`src/rtl/byte_mem_responder.sv`:
```
// Serves 8/16-bit CPU data-bus requests from a byte-wide asynchronous-read memory.
// A word is split into two byte accesses: low byte at addr, high byte at addr+1.
module byte_mem_responder #(
    parameter int ADDR_W      = 16,
    parameter int WAIT_STATES = 0
) (
    input  logic              clk,
    input  logic              reset_n,
    input  logic              req,
    input  logic              we,
    input  logic              word,
    input  logic [ADDR_W-1:0] addr,
    input  logic [15:0]       wdata,
    output logic [15:0]       rdata,
    output logic              ack,
    output logic              busy,
    output logic [ADDR_W-1:0] mem_addr,
    output logic [7:0]        mem_wdata,
    input  logic [7:0]        mem_rdata,
    output logic              mem_en,
    output logic              mem_we
);

    typedef enum logic [1:0] {
        S_IDLE = 2'd0,
        S_LO   = 2'd1,
        S_HI   = 2'd2,
        S_DONE = 2'd3
    } state_t;

    localparam logic [3:0] WS_L = 4'(WAIT_STATES);

    state_t            r_state;
    state_t            w_next_state;
    logic [3:0]        r_wait_cnt;
    logic [3:0]        w_next_cnt;
    logic              r_we;
    logic              r_word;
    logic [ADDR_W-1:0] r_addr;
    logic [7:0]        r_wdata_hi;
    logic [7:0]        r_asm_lo;
    logic [15:0]       r_rdata;
    logic              r_ack;
    logic              r_busy;
    logic              r_mem_en;
    logic              r_mem_we;
    logic [ADDR_W-1:0] r_mem_addr;
    logic [7:0]        r_mem_wdata;

    logic              w_last;
    logic              w_accept;
    logic              w_we_src;
    logic              w_next_mem_en;
    logic              w_next_mem_we;
    logic [ADDR_W-1:0] w_next_mem_addr;
    logic [7:0]        w_next_mem_wdata;
    logic              w_cap_lo;
    logic              w_cap_hi;
    logic [15:0]       w_next_rdata;

    // Next state plus the values every registered output takes in that state.
    always_comb begin
        w_last           = (r_wait_cnt == WS_L);
        w_accept         = (r_state == S_IDLE) && req;
        w_next_state     = r_state;
        w_next_cnt       = 4'd0;
        w_we_src         = r_we;
        w_next_mem_addr  = r_mem_addr;
        w_next_mem_wdata = r_mem_wdata;
        w_cap_lo         = 1'b0;
        w_cap_hi         = 1'b0;
        w_next_rdata     = r_rdata;

        case (r_state)
            S_IDLE: begin
                if (req) begin
                    w_next_state = S_LO;
                end else begin
                    w_next_state = S_IDLE;
                end
            end
            S_LO: begin
                if (w_last) begin
                    if (r_word) begin
                        w_next_state = S_HI;
                    end else begin
                        w_next_state = S_DONE;
                    end
                end else begin
                    w_next_state = S_LO;
                end
            end
            S_HI: begin
                if (w_last) begin
                    w_next_state = S_DONE;
                end else begin
                    w_next_state = S_HI;
                end
            end
            S_DONE:  w_next_state = S_IDLE;
            default: w_next_state = S_IDLE;
        endcase

        if (((r_state == S_LO) || (r_state == S_HI)) && !w_last) begin
            w_next_cnt = r_wait_cnt + 4'd1;
        end else begin
            w_next_cnt = 4'd0;
        end

        // On acceptance the latched copies are not yet loaded, so use the bus fields.
        if (w_accept) begin
            w_we_src         = we;
            w_next_mem_addr  = addr;
            w_next_mem_wdata = wdata[7:0];
        end else if ((r_state == S_LO) && w_last && r_word) begin
            w_we_src         = r_we;
            w_next_mem_addr  = r_addr + ADDR_W'(1);
            w_next_mem_wdata = r_wdata_hi;
        end else begin
            w_we_src         = r_we;
            w_next_mem_addr  = r_mem_addr;
            w_next_mem_wdata = r_mem_wdata;
        end

        w_next_mem_en = (w_next_state == S_LO) || (w_next_state == S_HI);
        w_next_mem_we = w_next_mem_en && w_we_src && (w_next_cnt == WS_L);

        w_cap_lo = (r_state == S_LO) && w_last && !r_we;
        w_cap_hi = (r_state == S_HI) && w_last && !r_we;
        if (w_cap_lo && !r_word) begin
            w_next_rdata = {8'h00, mem_rdata};
        end else if (w_cap_hi) begin
            w_next_rdata = {mem_rdata, r_asm_lo};
        end else begin
            w_next_rdata = r_rdata;
        end
    end

    // State register and per-byte wait counter.
    always_ff @(posedge clk) begin
        if (!reset_n) begin
            r_state    <= S_IDLE;
            r_wait_cnt <= 4'd0;
        end else begin
            r_state    <= w_next_state;
            r_wait_cnt <= w_next_cnt;
        end
    end

    // Request fields latched at acceptance and the low-byte assembly register.
    always_ff @(posedge clk) begin
        if (!reset_n) begin
            r_we       <= 1'b0;
            r_word     <= 1'b0;
            r_addr     <= '0;
            r_wdata_hi <= 8'h00;
            r_asm_lo   <= 8'h00;
        end else begin
            if (w_accept) begin
                r_we       <= we;
                r_word     <= word;
                r_addr     <= addr;
                r_wdata_hi <= wdata[15:8];
            end
            if (w_cap_lo) begin
                r_asm_lo <= mem_rdata;
            end
        end
    end

    // Registered bus and memory-port outputs.
    always_ff @(posedge clk) begin
        if (!reset_n) begin
            r_rdata     <= 16'h0000;
            r_ack       <= 1'b0;
            r_busy      <= 1'b0;
            r_mem_en    <= 1'b0;
            r_mem_we    <= 1'b0;
            r_mem_addr  <= '0;
            r_mem_wdata <= 8'h00;
        end else begin
            r_rdata     <= w_next_rdata;
            r_ack       <= (w_next_state == S_DONE);
            r_busy      <= (w_next_state != S_IDLE);
            r_mem_en    <= w_next_mem_en;
            r_mem_we    <= w_next_mem_we;
            r_mem_addr  <= w_next_mem_addr;
            r_mem_wdata <= w_next_mem_wdata;
        end
    end

    assign rdata     = r_rdata;
    assign ack       = r_ack;
    assign busy      = r_busy;
    assign mem_en    = r_mem_en;
    assign mem_we    = r_mem_we;
    assign mem_addr  = r_mem_addr;
    assign mem_wdata = r_mem_wdata;

endmodule

```
`config.mk`:
```
export PLATFORM = ihp-sg13g2
export DESIGN_NAME = byte_mem_responder
export DESIGN_NICKNAME = d
export VERILOG_FILES = /design/src/rtl/byte_mem_responder.sv
export SDC_FILE = /design/constraint.sdc
export NUM_CORES = 1
export LEC_CHECK = 0
export ABC_AREA = 1
export BUFFER_PORTS_ARGS = -buffer_cell sg13g2_buf_2
export CORE_UTILIZATION = 30
export DETAILED_ROUTE_END_ITERATION = 16
export SYNTH_ARGS = -nofsm -noshare
export SYNTH_HDL_FRONTEND = slang
export SYNTH_SLANG_ARGS = --single-unit
```
`constraint.sdc`:
```
create_clock -name clk -period 3.27 [get_ports clk]
set_input_delay 0.654 -clock clk [delete_from_list [all_inputs] [get_ports clk]]
set_output_delay 0.654 -clock clk [all_outputs]
set_load 0.05 [all_outputs]
```
Word level (Yosys, flattened, before mapping)
Cells that the tools add are included.
- $add $sub $neg: 2
- equal/unequal tests: 6
- muxes and demuxes: 13
- bitwise operators: 1
- reductions and logical operators: 22
- operators with widths (operator ; number):
    16-bit two-way mux ; 2
    8-bit two-way mux ; 4
    16-bit by 1-bit adder with 16-bit output (second input constant) ; 1
    1-bit logical AND ; 10
    2-bit == test (second input constant) ; 4
    4-bit logical NOT ; 2
    2-bit one-hot mux with 4 select lines ; 1
    2-bit nonzero test ; 3
    4-bit by 1-bit adder with 4-bit output (second input constant) ; 1
    2-bit by 1-bit == test with 1-bit output (second input constant) ; 2
    1-bit two-way mux ; 4
    4-bit two-way mux ; 1
    1-bit logical NOT ; 3
    2-bit logical NOT ; 1
    1-bit logical OR ; 2
    2-bit two-way mux ; 1
    2-bit OR reduction ; 1
    1-bit NOT ; 1
- bits in registers: 84
- word-level logic and storage cells: 59

Logic depth before layout (Yosys ltp)
- word-level depth: 7
- depth in mapped cells: 10
- mapped depth without buffers: 9

Least setup slack after synthesis
Ideal clock, no wire load.
- path type: input-to-reg
- start point: input req
- end point: register r_mem_we (netlist: mem_we)
- arrival: 1424 ps
- setup slack: 1729 ps
- cell stages on the path: 7
- path buffers: 2
- cell sequence: nand3_1 buf_1 buf_1 a21oi_1 nand3_1 nor3_1 and2_1
- longest elaborated chain between the ends: 6
- elaborated cells on any way between the ends: 9
- classes of those cells: eq/ne: 2; mux: 3; reduce/logical: 4
- ends and longest elaborated chain (what ; RTL line ; text):
    from (decl) ; 9 ; input logic req,
    1-bit two-way mux ; 76 ; if (req) begin
    2-bit one-hot mux with 4 select lines ; 74 ; case (r_state)
    2-bit by 1-bit == test with 1-bit output or 2-bit == test (tied branches) ; 125 ; w_next_mem_en = (w_next_state == S_LO) || (w_next_state == S_HI);
    1-bit logical OR ; 125 ;
    1-bit logical AND * (2 in series) ; 126 ; w_next_mem_we = w_next_mem_en && w_we_src && (w_next_cnt == WS_L);
    to (signal assigned) ; 186 ; r_mem_we <= w_next_mem_we;
    to (decl) ; 46 ; logic r_mem_we;
Mark *: on every way between the ends. The rest lies on a longest branch, timed or not.
A chain may end at the register's enable or synchronous reset.

Final worst setup path
- start point: input req
- end point: register r_mem_addr[14] (netlist: mem_addr[14])
- longest elaborated chain between the ends: 2
- elaborated cells on any way between the ends: 3
- classes of those cells: mux: 1; reduce/logical: 2
- ends and longest elaborated chain (what ; RTL line ; text):
    1-bit logical AND * ; 64 ; w_accept = (r_state == S_IDLE) && req;
    16-bit two-way mux or 2-bit nonzero test (tied branches) ; - ;
    to (signal assigned) ; 187 ; r_mem_addr <= w_next_mem_addr;
    to (decl) ; 47 ; logic [ADDR_W-1:0] r_mem_addr;
Marked as above.

==> metrics.md <==
| Metric | Value |
|---|---|
| Run status | complete, but fails checks |
| Violations in the final reports | fanout limit |
| Largest family of logic cells by synthesized area | simple AND/OR/NAND/NOR gates |
| DRC violations left | 0 |
| Synth top area cells | dfrbpq_1 58%, a21oi_1 9.6%, nand2_1 7.1%, nor2_1 5.6%, o21ai_1 5.0% |
| Crit-path most repeated cell | buf_1 |
| Synth warn | 1 |
| Crit end category | flop |
| Via count | 3245 |
| Max-fanout violation count | 1 |
| Top-count cell post-synth | dfrbpq_1 |
| Worst-margin pin slew | 0.388 ns |
| Share of cells above drive strength 1 | 0.175 |
| Yosys top cell area share | 0.584 |
| Fin crit period | 1.79 ns |
| Initial antenna violation count | 0 |
| Buffers on Ports | 88 |
| Multiplexer share of the synthesized area | 0 |
| Fillers | 1452 |
| Min-Delay Path Class | reg2reg |
| CTS tree | done |
| Worst-path cell chain | buf_2 -> nand3_1 -> buf_1 -> inv_1 -> buf_1 -> buf_1 -> nor2_1 -> a21oi_1 -> nand2_1 -> o21ai_1 -> a21oi_1 |
| Root Buffer | buf_8 |
| Die Width | 188 um |
| Setup repair bufs after CTS | 0 |
| Setup TNS | 0 ns |
| Compound-cell area share of the yosys netlist | 0.169 |
| Slowest CP cell | nand3_1 |
| Grt ovf | 0 |
| Worst Path Max Fanout | 8 |
| Fin worst setup slack | 1.48 ns |
| Area Growth Syn to Fin | 32.1% |
| Post-synth top flop | dfrbpq_1 |
| Dpl hpwl | 11.2 mm |
| Tapcells inserted | 0 |
| Synthesized instance count | 442 |
| Wirelength per Cell | 21.2 um |
| H-tree depth | 4 |
| Relative slew margins | 0.845 |
| Global-route wire length before repair | 22.0 mm |
| Worst vdd ir | 3500 uV |
| Arr. time, crit path | 1.97 ns |
| I/O pin total | 89 |
| Nets@finish | 685 |
| Vias in the first global route | 3491 |
| Total GRT Usage | 0.0547 |
| CTS Sinks | 84 |
| Initial core utilization | 0.306 |
| Cell area after synthesis | 7050 um^2 |
| # rows | 40 |
| Clock latency at the later pin of the worst-skew pair | 0.30 ns |
| XOR/XNOR Fraction of Synth Area | 0.00206 |
| Worst Skew | 0.00611 ns |
| Largest net degree at the start of global routing | 17 |
| Number of antenna diodes | 0 |
| Fin crit share | 0.549 |
| Placer Congestion | 0.509 |
| Final Setup Violations | 0 |
| Core Region | 23100 um^2 |
| Leak | 907 nW |
| CP peak stage delay | 0.21 ns |
| Die Y | 188 um |
| Critical Path RT | 3.44 ns |
| Worst setup SP type | input pin |
| Simple-gate area share of the yosys netlist | 0.191 |
| Post-synth top cells | 84 x dfrbpq_1, 75 x a21oi_1, 69 x nand2_1 |
| Vias per Instance | 4.99 |
| Place WS | 1.17 ns |
| Worst-path clk slew | 0.03 ns |
| Max-cap violations | 0 |
| Synth cell types | 23 |
| CTS Buf Count | 17 |
| ANT nets after route | 0 |
| Drt total wl | 13.8 mm |
| RSZ-0062 raised after global routing | false |
| Initial DRC Count | 159 |
| Area leader, netlist | dfrbpq_1 |
| Max Slew Vio Count | 0 |
| Kind of critical path | in2reg |
| Syn_area_per_cell | 16.0 um^2 |
| Yosys reg bits | 84 |
| Register area share after synthesis | 0.584 |
| Post-cts sizing count | 0 |
| Total die area | 35500 um^2 |
| Max Freq | 0.557 GHz |
| P per Cell Area | 343 nW/um^2 |
| Drt pass-1 iters | 4 |
| Max Root-Sink Buffers | 2 |
| Hold Vio Cnt, Final | 0 |
| # hold bufs at CTS | 0 |
==> where the power goes <==
group	switching, mW	internal [mW]
clock network	0.333	0.743
registers	0.0398	1.58
logic	0.350	0.154
==> stage by stage <==
step,area (um^2),cells,hold WS [ns],total power [mW],utilization
3_5_place_dp,8500,621,0.281,2.14,0.368
3_3_place_gp,8500,621,0.277,2.13,0.368
6_report,9320,650,0.286,3.20,0.404
5_1_grt,9320,650,0.302,3.33,0.404
4_1_cts,9320,650,0.290,3.23,0.404
2_1_floorplan,7650,525,0.266,1.98,-
==> final cells by class <==
class / instances / area, um^2 / share of cell area
Sequential cell: 84 / 4120 / 0.442
Tie cell: 84 / 610 / 0.0654
Clock buffer: 17 / 749 / 0.0804
Clock inverter: 12 / 65.3 / 0.00701
Multi-Input combinational cell: 298 / 2560 / 0.275
Inverter: 36 / 198 / 0.0212
Timing Repair Buffer: 119 / 1020 / 0.110
==> critical path, delay by kind of cell <==
family	cells	cell delay, ns
buffers and inverters	5	0.72
and+or+nand+nor	3	0.36
AOI/OAI and AO/OA	3	0.21
==> state kept, by name, indices dropped and copies added, names as in the netlist, 2 cells and up <==
register	flops
r_addr	16
r_state	2
mem_wdata	8
mem_addr	16
r_wait_cnt	4
r_wdata_hi	8
rdata	16
r_asm_lo	8
==> routing by layer <==
metal | vias to the layer above | wire, um | GRT usage
Metal2 | 1385 | 7750 | 0.137
Metal4 | 0 | 70 | 0
Metal1 | 1836 | - | -
Metal3 | 24 | 5960 | 0.0875
Metal5 | - | 0 | 0
==> kinds of logic (layout without fill, tap and decap cells) <==
family	after synthesis	in the layout
other	1	84
DFF	84	84
xor gates and xnor gates	1	1
and+or+nand+nor	169	169
buffers and inverters	59	184
AOI/OAI and AO/OA	128	128
==> cells in the final DEF, fill, tap and decap left out <==
| cell type | count |
|---|---|
| buf_2 | 88 |
| dfrbpq_1 | 84 |
| tiehi | 84 |
| a21oi_1 | 75 |
| nand2_1 | 69 |
| nor2_1 | 54 |
| inv_1 | 47 |
| o21ai_1 | 39 |
| buf_1 | 31 |
| buf_16 | 16 |
| nor2b_1 | 14 |
| a22oi_1 | 10 |
| nand3_1 | 9 |
| nand2b_1 | 5 |
| and2_1 | 5 |
| a21o_1 | 4 |
| nor3_2 | 3 |
| nor2_2 | 3 |
| nor3_1 | 3 |
| nand3b_1 | 2 |
| nor2b_2 | 1 |
| inv_2 | 1 |
| nand2_2 | 1 |
| xnor2_1 | 1 |
| buf_8 | 1 |
==> worst paths after layout <==
kind / slack (ns) / start / endpoint / cells after the start
max: 1.48 / req / mem_addr[14] / 11
min: 0.29 / mem_addr[0] / mem_addr[0] / 2
max reg2reg: 1.65 / r_wait_cnt[0] / mem_addr[7] / 10
min reg2reg: 0.29 / mem_addr[0] / mem_addr[0] / 2
Note: power is estimated with default switching activity, not from simulation.
